==> src/rtl/fetch_pkg.sv <==
// Shared constants for the instruction fetch controller: FSM encoding,
// the NOP presented on bubbles and the sequential PC increment.
package fetch_pkg;

    typedef logic [1:0] fetch_state_t;

    localparam fetch_state_t ST_BOOT = 2'd0;
    localparam fetch_state_t ST_RUN  = 2'd1;
    localparam fetch_state_t ST_HALT = 2'd2;

    localparam logic [31:0] INSTR_NOP = 32'h0000_0013;
    localparam logic [31:0] PC_STEP   = 32'd4;
    localparam int          PERF_W    = 32;

    // Instructions are word aligned, so the two byte-offset bits are dropped.
    function automatic logic [31:0] align_word(input logic [31:0] pc);
        return pc & ~32'd3;
    endfunction

endpackage

==> src/rtl/fetch_perf_counters.sv <==
// Free-running, wrapping counters of delivered and stalled fetch slots.
// Only instantiated when FETCH_PERF_EN is defined.
module fetch_perf_counters
    import fetch_pkg::*;
(
    input  logic              clk,
    input  logic              rst_n,
    input  logic              i_valid,
    input  logic              i_ready,
    output logic [PERF_W-1:0] o_fetch_cnt,
    output logic [PERF_W-1:0] o_stall_cnt
);

    logic [PERF_W-1:0] r_fetch_cnt;
    logic [PERF_W-1:0] r_stall_cnt;

    always_ff @(posedge clk or negedge rst_n) begin
        if (!rst_n) begin
            r_fetch_cnt <= '0;
            r_stall_cnt <= '0;
        end else begin
            if (i_valid && i_ready)
                r_fetch_cnt <= r_fetch_cnt + 1'b1;
            if (i_valid && !i_ready)
                r_stall_cnt <= r_stall_cnt + 1'b1;
        end
    end

    assign o_fetch_cnt = r_fetch_cnt;
    assign o_stall_cnt = r_stall_cnt;

endmodule

==> src/rtl/fetch_controller.sv <==
// Instruction fetch sequencer in front of a 1-cycle synchronous-read memory.
// Define FETCH_PERF_EN to add the perf_fetch_cnt / perf_stall_cnt outputs.
module fetch_controller
    import fetch_pkg::*;
#(
    parameter logic [31:0] RESET_PC = 32'h0000_0000,
    parameter int          IM_AW    = 8
) (
    input  logic        CLK,
    input  logic        RST_N,
    input  logic        fetch_en,
    input  logic        redirect_valid,
    input  logic [31:0] redirect_pc,
    input  logic        if_ready,
    output logic [31:0] im_addr,
    input  logic [31:0] im_rdata,
    output logic        if_valid,
    output logic [31:0] if_pc,
    output logic [31:0] if_instr
`ifdef FETCH_PERF_EN
    ,
    output logic [31:0] perf_fetch_cnt,
    output logic [31:0] perf_stall_cnt
`endif
);

    fetch_state_t r_state;
    fetch_state_t w_state_next;
    logic [31:0]  r_fetch_pc;
    logic [31:0]  w_next_pc;

    // r_fetch_pc is the address whose data is currently on im_rdata, so the
    // memory is always addressed with the value r_fetch_pc will take next.
    always_comb begin
        w_next_pc = r_fetch_pc;
        if (redirect_valid)
            w_next_pc = align_word(redirect_pc);
        else if (r_state == ST_RUN && if_ready)
            w_next_pc = r_fetch_pc + PC_STEP;
    end

    assign im_addr  = {{(32 - IM_AW){1'b0}}, w_next_pc[IM_AW+1:2]};
    assign if_valid = (r_state == ST_RUN) && !redirect_valid;
    assign if_pc    = r_fetch_pc;
    assign if_instr = if_valid ? im_rdata : INSTR_NOP;

    // A stalled valid instruction keeps the FSM in RUN even with fetch_en low.
    always_comb begin
        w_state_next = r_state;
        case (r_state)
            ST_BOOT: w_state_next = fetch_en ? ST_RUN : ST_HALT;
            ST_RUN:  if (!fetch_en && (if_ready || !if_valid)) w_state_next = ST_HALT;
            ST_HALT: if (fetch_en) w_state_next = ST_RUN;
            default: w_state_next = ST_BOOT;
        endcase
    end

    always_ff @(posedge CLK or negedge RST_N) begin
        if (!RST_N) begin
            r_state    <= ST_BOOT;
            r_fetch_pc <= RESET_PC;
        end else begin
            r_state    <= w_state_next;
            r_fetch_pc <= w_next_pc;
        end
    end

`ifdef FETCH_PERF_EN
    fetch_perf_counters u_perf (
        .clk         (CLK),
        .rst_n       (RST_N),
        .i_valid     (if_valid),
        .i_ready     (if_ready),
        .o_fetch_cnt (perf_fetch_cnt),
        .o_stall_cnt (perf_stall_cnt)
    );
`endif

endmodule

==> config.mk <==
export PLATFORM = asap7
export DESIGN_NAME = fetch_controller
export DESIGN_NICKNAME = d
export VERILOG_FILES = /design/src/rtl/fetch_pkg.sv /design/src/rtl/fetch_perf_counters.sv /design/src/rtl/fetch_controller.sv
export SDC_FILE = /design/constraint.sdc
export NUM_CORES = 1
export LEC_CHECK = 0
export BUFFER_PORTS_ARGS = -buffer_cell BUFx2_ASAP7_75t_R
export CORE_MARGIN = 1.2
export CORE_UTILIZATION = 50
export CORNER = BC
export CTS_CLUSTER_DIAMETER = 8
export DETAILED_ROUTE_END_ITERATION = 10
export GPL_TIMING_DRIVEN = 0
export PLACE_DENSITY = 0.93
export SLEW_MARGIN = 20
export SYNTH_ARGS = -nofsm -noshare
export SYNTH_HDL_FRONTEND = slang
export SYNTH_HIERARCHICAL = 1
export SYNTH_MINIMUM_KEEP_SIZE = 0
export SYNTH_SLANG_ARGS = --single-unit
==> constraint.sdc <==
# times in ps, capacitances in fF
create_clock -name CLK -period 490 [get_ports CLK]
set_clock_uncertainty 10 [all_clocks]
set_input_delay 98 -clock CLK [delete_from_list [all_inputs] [get_ports CLK]]
set_output_delay 98 -clock CLK [all_outputs]
set_load 0.5 [all_outputs]
==> impl_metrics.toml, run 1 <==
[floorplan]
core_region_area_um2 = 68.2
die_x_um = 10.9
ios = 166
die_h_um = 10.9
die-area_um2 = 119
start_util = 0.532
row_count = 30

[clocking]
cts.clk_slew.worst_paths_ps = 27
cts_resized = 0
clockBufferDepth = 2
cts.sinks = 32
ctsHoldBuffers = 0
htreeDepth = 2
clk_latency_ps = 40
cts_tree = "done"
cts_root_buf = "BUFx2"
cts_inserted_buffers = 5
cts_setup_buffers = 0

[place]
io_buffer_count = 137
place_hpwl_um = 893
gp_congestion = 0.595

[synthesis]
syn_area_per_cell_um2 = 0.121
ys_seq_area_frac = 0.334
yosysTopAreaCell = "DFFASRHQNx1"
yosys_warnings = 32
synth_cells = 301
synth_top_cell_area_share = 0.334
async_flop_share = 1.00
ys_types = 32
netlist_area_um2 = 36.3
synth-seq-cells = 32
synthFlopType = "DFFASRHQNx1"
ys_top_cells_by_area = "DFFASRHQNx1 33%, AND2x2 10%, BUFx2 9.2%"

[worst_setup_path]
crit_required_ps = 382
rr_startpoint = "if_pc[2]$_DFF_PN0_"
r2r_slack_ps = 255
r2r_cells = 6
worst-endpoint-arrival_ps = 277
worstSetupStartpointType = "flip-flop"
crit_fanout = 7
reg2reg_to = "if_pc[25]$_DFFE_PN0P_"
end_kind = "output port"
critPathKind = "reg -> out"

[power_and_ir_drop]
power_density_nw_per_um2 = 5260
vdd_drop_max_mv = 1.63
p_leak_nw = 27.3

[timing]
timing.final.crit_share = 0.786
final.setup.tns_ps = 0
hold_viol = 0
slew_viol_final = 0
fmax_ghz = 2.60
min_period_ps = 385
slew_headroom = 0.648
worst_pin_slew_ps = 113
rsz0062_at_grt = "no"
finalSetupViolations = 0

[layout]
fillers = 390
drive_gt1_frac = 0.538
fin_util = 0.750
nets = 570
area_growth_pct = 41.2
num_antenna_cells = 0
seq_area_um2 = 12.1
multi_input_area_um2 = 18.8

[run_status]
status = "finished, final reports clean"

[hold_path]
hp-class = "reg -> reg"
hold_depth = 2
hold_path_end = "if_pc[31]$_DFFE_PN0P_"
min_from = "if_pc[31]$_DFFE_PN0P_"

[routing]
drt_wl_total_um = 1060
m3_length_um = 480
drc = 0
final_antenna_net_count = 0
vias = 3493
vias_per_cell = 6.22
route.m4.wl_um = 142
routedLengthm2_um = 358
drt_iter0_markers = 63
wl_per_cell_um = 1.89
drtPass1Iterations = 4

[global_route]
grt_pass1_wl_um = 1640
grtUsageTotal = 0.106
grt_start_max_net_pins = 33
first_global_vias = 3344
grt_overflow_total = 0

[flow_run]
maxCapViolCount = 0
[cells in the mapped netlist, types with 7 or more instances]
cell	instances
XNOR2x2	8
AO221x1	7
OR5x1	8
INVx1	40
OR4x1	15
OR2x2	13
AO21x1	21
BUFx2	46
DFFASRHQNx1	32
NOR2x1	7
OR3x1	15
AND2x2	42
OA21x2	9
[layout make-up]
class	count	area share
plain buffers	47	0.0683
clock buffers	7	0.0131
clock inverters	1	0.00142
inverters	40	0.0342
multi-input cells	180	0.367
flip-flops and latches	32	0.237
well taps	60	0.0342
tie cells	58	0.0495
repair buffers	137	0.195
[how the worst max path moves through the flow]
stage,startpoint,endpoint,cells past startpoint
finish,if_pc[2]$_DFF_PN0_,im_addr[7],7
global route,if_pc[2]$_DFF_PN0_,im_addr[7],7
CTS,if_pc[2]$_DFF_PN0_,im_addr[7],7
detailed placement,if_ready,im_addr[1],9
global placement,if_ready,im_addr[1],9
floorplan,if_ready,im_addr[7],6
[registers in the layout, indices dropped and copies added, names as in the netlist]
register,cells
r_state,2
if_pc,30
[stage by stage]
step           worst slack (ps)  power [mW]  hold slack, ps  area, um^2  cells
5_1_grt                    94.9       0.278            44.8        51.2    562
6_report                    105       0.269            43.4        51.2    562
2_1_floorplan               158       0.164            39.2        38.7    357
4_1_cts                     104       0.268            42.9        51.2    562
3_3_place_gp                122       0.201            40.2        50.5    554
3_5_place_dp                120       0.203            42.3        50.5    554
[per-layer routing]
metal  global-route usage  part of all wire  vias up
M7                      0                 0        -
M6                      0                 0        0
M5                 0.0540             0.077        0
M4                 0.0432              0.13       80
M3                  0.205              0.45      345
M2                  0.217              0.34     1752
M1                      -                 -     1316
[power by group]
group / switching, mW / internal [mW]
registers: 0.0147 / 0.0897
clock network: 0.0365 / 0.0312
logic: 0.0406 / 0.0565
[layout by cell type (no fill, tap or decap), drive strengths merged, types with 9 or more instances in the layout]
cell type	Yosys	layout
XNOR2	12	12
OA21	9	9
BUF	47	191
TIEHI	1	32
OR2	13	13
INV	40	41
AO21	21	21
AND2	42	42
OR3	17	17
OR4	15	15
DFFASRHQN	32	32
TIELO	1	26
[logic make-up (layout without fill, tap and decap cells)]
logic type	count (synthesis)	count (layout)	share of synthesized area
and+or+nand+nor	111	111	0.286
buffers and inverters	87	232	0.145
AOI/OAI and AO/OA	57	57	0.178
DFF	32	32	0.334
xor gates and xnor gates	12	12	0.0547
other	2	58	0.00241
[critical path, stage by stage (launching register included)]
cell and delay (ps):
DFFASRHQNx1 57, OR3x2 39, OR5x1 49, OR4x1 34, XNOR2x1 16, AO21x1 17
BUFx2 14, BUFx2 12
Power figures use the tool's default switching activity.
==> run 2, diff against run 1 <==
--- a/config.mk
+++ b/config.mk
@@ -7,12 +7,12 @@
 export LEC_CHECK = 0
 export BUFFER_PORTS_ARGS = -buffer_cell BUFx2_ASAP7_75t_R
 export CORE_MARGIN = 1.2
-export CORE_UTILIZATION = 50
+export CORE_UTILIZATION = 46
 export CORNER = BC
 export CTS_CLUSTER_DIAMETER = 8
 export DETAILED_ROUTE_END_ITERATION = 10
 export GPL_TIMING_DRIVEN = 0
-export PLACE_DENSITY = 0.93
+export PLACE_DENSITY = 0.87
 export SLEW_MARGIN = 20
 export SYNTH_ARGS = -nofsm -noshare
 export SYNTH_HDL_FRONTEND = slang
==> constraint.sdc (replaced) <==
# times in ps, capacitances in fF
create_clock -name CLK -period 370 [get_ports CLK]
set_clock_uncertainty 10 [all_clocks]
set_input_delay 74 -clock CLK [delete_from_list [all_inputs] [get_ports CLK]]
set_output_delay 74 -clock CLK [all_outputs]
set_load 0.5 [all_outputs]
==> impl_metrics.toml, run 2 (synthesis results as in run 1) <==
[routing]
vias = 3491
wl_per_cell_um = 1.79
vias_per_cell = 6.16
drt_iter0_markers = 81
drc = 0
final_antenna_net_count = 0
drt_wl_total_um = 1020
drtPass1Iterations = 4

[worst_setup_path]
critPathKind = "reg -> out"
r2r_slack_ps = 134
worstSetupStartpointType = "flip-flop"
cpMostUsedCell = "BUFx2"
end_kind = "output port"
crit_fanout = 7
worstPathCellList = "OR3x2 -> OR5x1 -> OR4x1 -> XNOR2x1 -> AO21x1 -> BUFx2 -> BUFx2"
r2r_cells = 6
rr_startpoint = "if_pc[7]$_DFF_PN0_"
worst-endpoint-arrival_ps = 276
cpPeakStageDelay_ps = 56
reg2reg_to = "if_pc[25]$_DFFE_PN0P_"
crit_required_ps = 286
critPathSlowestCell = "DFFASRHQNx1"

[power_and_ir_drop]
swShare = 0.337
seqPwrFrac = 0.388
p_int_uw = 236
power_density_nw_per_um2 = 6910
vdd_drop_max_mv = 2.02
p_leak_nw = 27.4
power.switching_uw = 120
comb_power_share = 0.363
power_frac_clock = 0.249
finalPower_uw = 355

[global_route]
grt_pass1_wl_um = 1540
grtUsageTotal = 0.0946
grt_overflow_total = 0
grt_start_max_net_pins = 33
first_global_vias = 3248

[floorplan]
die_h_um = 11.3
row_count = 32
start_util = 0.477
die-area_um2 = 127
core_region_area_um2 = 76.0
ios = 166
die_x_um = 11.3

[hold_path]
hp-class = "in -> reg"
hold_path_end = "if_pc[24]$_DFFE_PN0P_"
hold_depth = 3
min_from = "redirect_pc[24]"

[flow_run]
maxCapViolCount = 0

[timing]
finalSetupViolations = 0
worst_pin_slew_ps = 106
timing.final.crit_share = 0.973
hold_slack_ps = 33.0
final.setup.tns_ps = 0
hold_viol = 0
min_period_ps = 360
rsz0062_at_grt = "no"
fmax_ghz = 2.78
slew_viol_final = 0
slew_headroom = 0.670

[clocking]
clk_latency_ps = 38
htreeDepth = 2
cts.clk_slew.worst_paths_ps = 24
ctsHoldBuffers = 0
cts_resized = 0
cts.sinks = 32
clockBufferDepth = 2
cts_inserted_buffers = 5
cts_setup_buffers = 0
cts_tree = "done"
cts_root_buf = "BUFx2"

[layout]
most-common-layout-cells = "189 x BUFx2, 42 x AND2x2, 40 x INVx1"
largest_reg_flops = 30
area_growth_pct = 41.7
nets = 571
final_common_cell = "BUFx2"
fin_util = 0.676
fillers = 438
num_antenna_cells = 0
drive_gt1_frac = 0.539

[place]
place_hpwl_um = 859
gp_congestion = 0.610
io_buffer_count = 137

[run_status]
status = "finished, final reports clean"
-- run 2: changes by cell type in the layout (fill, tap and decap cells not counted), sizes merged --
cell	change
BUF	+1
-- run 2: worst max path at each step --
stage | to | slack (ps) | cells after the start | start
5_1_grt | im_addr[7] | 2 | 7 | if_pc[2]$_DFF_PN0_
2_1_floorplan | im_addr[7] | 75 | 6 | if_pc[2]$_DFF_PN0_
3_5_place_dp | im_addr[7] | 50 | 8 | if_ready
3_3_place_gp | im_addr[7] | 51 | 8 | if_ready
4_1_cts | im_addr[7] | 7 | 7 | if_pc[2]$_DFF_PN0_
6_report | im_addr[7] | 10 | 7 | if_pc[2]$_DFF_PN0_
-- run 2: routing by layer --
| layer | vias to the layer above | track usage | share of wire | wire [um] |
|---|---|---|---|---|
| M7 | - | 0 | 0 | 0 |
| M3 | 358 | 0.176 | 0.43 | 439 |
| M6 | 0 | 0 | 0 | 0 |
| M4 | 98 | 0.0373 | 0.16 | 162 |
| M1 | 1318 | - | - | - |
| M5 | 0 | 0.0479 | 0.089 | 90 |
| M2 | 1717 | 0.204 | 0.32 | 322 |
-- run 2: area by class of cell --
type / count / area, um^2 / share of cell area
tap: 64 / 1.87 / 0.0363
clock inverter: 1 / 0.0729 / 0.00142
timing repair buffer: 138 / 10.1 / 0.196
sequential: 32 / 12.1 / 0.236
multi-input combinational: 180 / 18.8 / 0.366
tie: 58 / 2.54 / 0.0493
clock buffer: 7 / 0.671 / 0.0130
buffer: 47 / 3.50 / 0.0681
inverter: 40 / 1.75 / 0.0340
-- run 2: metrics by stage --
stage	area, um^2	worst slack [ps]	instances
6_report	51.4	9.89	567
2_1_floorplan	38.7	75.4	357
3_3_place_gp	50.6	50.7	558
4_1_cts	51.3	7.05	566
5_1_grt	51.4	1.90	567
3_5_place_dp	50.6	49.8	558
-- run 2: power by group through the flow --
stage                     clock, mW  sequential (mW)  combinational, mW
after floorplan                   0            0.138             0.0788
after global placement            0            0.140              0.126
after detailed placement          0            0.141              0.128
after CTS                    0.0888            0.138              0.128
after global routing         0.0922            0.139              0.136
final                        0.0884            0.138              0.129
-- run 2: worst max-delay path, delay by kind of cell, from the launching register on --
family          cells  cell delay [ps]
simple gates        3              121
flops               1               56
buf+inv             2               26
compound gates      1               17
xor+xnor            1               17
==> run 3, diff against run 2 <==
--- a/config.mk
+++ b/config.mk
@@ -6,6 +6,7 @@
 export NUM_CORES = 1
 export LEC_CHECK = 0
 export BUFFER_PORTS_ARGS = -buffer_cell BUFx2_ASAP7_75t_R
+export CORE_ASPECT_RATIO = 0.6
 export CORE_MARGIN = 1.2
 export CORE_UTILIZATION = 46
 export CORNER = BC
==> constraint.sdc (replaced) <==
# times in ps, capacitances in fF
create_clock -name CLK -period 370 [get_ports CLK]
set_clock_uncertainty 10 [all_clocks]
set_input_delay 74 -clock CLK [delete_from_list [all_inputs] [get_ports CLK]]
set_output_delay 74 -clock CLK [all_outputs]
set_load 5 [all_outputs]
==> impl_metrics.toml, run 3 (synthesis results as in run 1) <==
[worst_setup_path]
cpMostUsedCell = "BUFx2"
r2r_cells = 6
critPathKind = "reg -> out"
worstSetupStartpointType = "flip-flop"
r2r_slack_ps = 135
critPathBufInv = 2
crit_fanout = 7
critPathSlowestCell = "DFFASRHQNx1"
cp.depth = 7
worst-endpoint-arrival_ps = 279
cpPeakStageDelay_ps = 50
rr_startpoint = "if_pc[7]$_DFF_PN0_"
crit_required_ps = 286
worstPathCellList = "OR3x2 -> OR5x2 -> OR4x1 -> XNOR2x1 -> AO21x1 -> BUFx2 -> BUFx2"
critPathLaunch = "if_pc[3]$_DFF_PN0_"
end_kind = "output port"
critPathTopFamily = "simple AND/OR/NAND/NOR gates"

[hold_path]
hp-class = "in -> reg"
hold_depth = 3
min_from = "redirect_pc[24]"

[timing]
min_period_ps = 363
slew_viol_final = 0
worst_pin_slew_ps = 109
hold_viol = 0
fmax_ghz = 2.76
hold_slack_ps = 33.2
rsz0062_at_grt = "no"
slew_headroom = 0.658
timing.final.crit_share = 0.981
finalSetupViolations = 0
final.setup.tns_ps = 0

[routing]
drt_iter0_markers = 78
drtPass1Iterations = 4
drt_wl_total_um = 1120
final_antenna_net_count = 0
vias_per_cell = 6.50
drc = 0
vias = 3581
wl_per_cell_um = 2.03

[place]
place_hpwl_um = 954
gp_congestion = 0.587
io_buffer_count = 137
postPlaceCellArea_um2 = 50.1

[floorplan]
core_region_area_um2 = 73.8
die-area_um2 = 129
ios = 166
die_x_um = 13.9
row_count = 24
die_h_um = 9.28
start_util = 0.491

[clocking]
htreeDepth = 2
cts.sinks = 32
clockBufferDepth = 2
ctsHoldBuffers = 0
cts_tree = "done"
clk_latency_ps = 41
cts.clk_slew.worst_paths_ps = 15
cts_inserted_buffers = 5
cts_root_buf = "BUFx4"

[global_route]
grt_overflow_total = 0
grtUsageTotal = 0.104
grt_pass1_wl_um = 1690
grt_start_max_net_pins = 33
first_global_vias = 3356

[layout]
drive_gt1_frac = 0.541
nets = 572
most-common-layout-cells = "184 x BUFx2, 42 x AND2x2, 40 x INVx1"
num_antenna_cells = 0
largest_reg_flops = 30
area_growth_pct = 40.9
final_common_cell = "BUFx2"
fin_util = 0.692
fin_area_um2 = 51.1

[power_and_ir_drop]
finalPower_uw = 415
vdd_drop_max_mv = 2.68
power_density_nw_per_um2 = 8110
p_leak_nw = 27.6

[run_status]
status = "finished, final reports clean"

[flow_run]
maxCapViolCount = 0
[run 3: timing repair]
| action | 4_1_cts | 5_1_grt |
|---|---|---|
| setup endpoints to repair | 1 | 2 |
| setup buffers | 1 | 1 |
| resized for setup | 0 | 1 |
[run 3: final timing paths]
check / to
max: im_addr[7]
min: if_pc[24]$_DFFE_PN0P_
max reg2reg: if_pc[25]$_DFFE_PN0P_
min reg2reg: if_pc[31]$_DFFE_PN0P_
max in group asynchronous: if_pc[3]$_DFF_PN0_
min in group asynchronous: if_pc[9]$_DFF_PN0_
[run 3: layer usage]
layer	share of wire	track usage	routed length, um	vias up
M7	0	0	0	-
M6	0.0036	0	4	0
M5	0.080	0.0514	90	3
M4	0.13	0.0349	148	124
M3	0.44	0.189	488	371
M2	0.35	0.235	389	1762
M1	-	-	-	1321
[run 3: worst register-to-register path, stage delays in order (launching register included)]
cell and delay [ps]:
DFFASRHQNx1 58, OR3x1 33, OR3x2 35, BUFx6f 21, OR4x1 34, NAND2x1 11
AO222x2 21
[run 3: metrics by stage]
step / instances / setup slack (ps)
2_1_floorplan: 357 / 68.3
3_3_place_gp: 542 / 42.5
3_5_place_dp: 542 / 40.8
4_1_cts: 550 / 5.94
5_1_grt: 551 / 0.0756
6_report: 551 / 7.20
[run 3: cell type report]
| type | count | area [um^2] |
|---|---|---|
| Tie cell | 58 | 2.54 |
| Inverter | 40 | 1.75 |
| Buffer | 47 | 3.50 |
| Tap cell | 48 | 1.40 |
| Multi-Input combinational cell | 180 | 18.8 |
| Fill cell | 448 | 22.7 |
| Clock buffer | 7 | 0.816 |
| Timing Repair Buffer | 139 | 10.2 |
| Sequential cell | 32 | 12.1 |
[run 3: report_power, final]
group	switching (mW)	leakage, nW	internal (mW)	total (mW)
Sequential	0.0188	3.74	0.120	0.138
Clock	0.0437	0.652	0.0539	0.0976
Combinational	0.101	23.3	0.0775	0.179
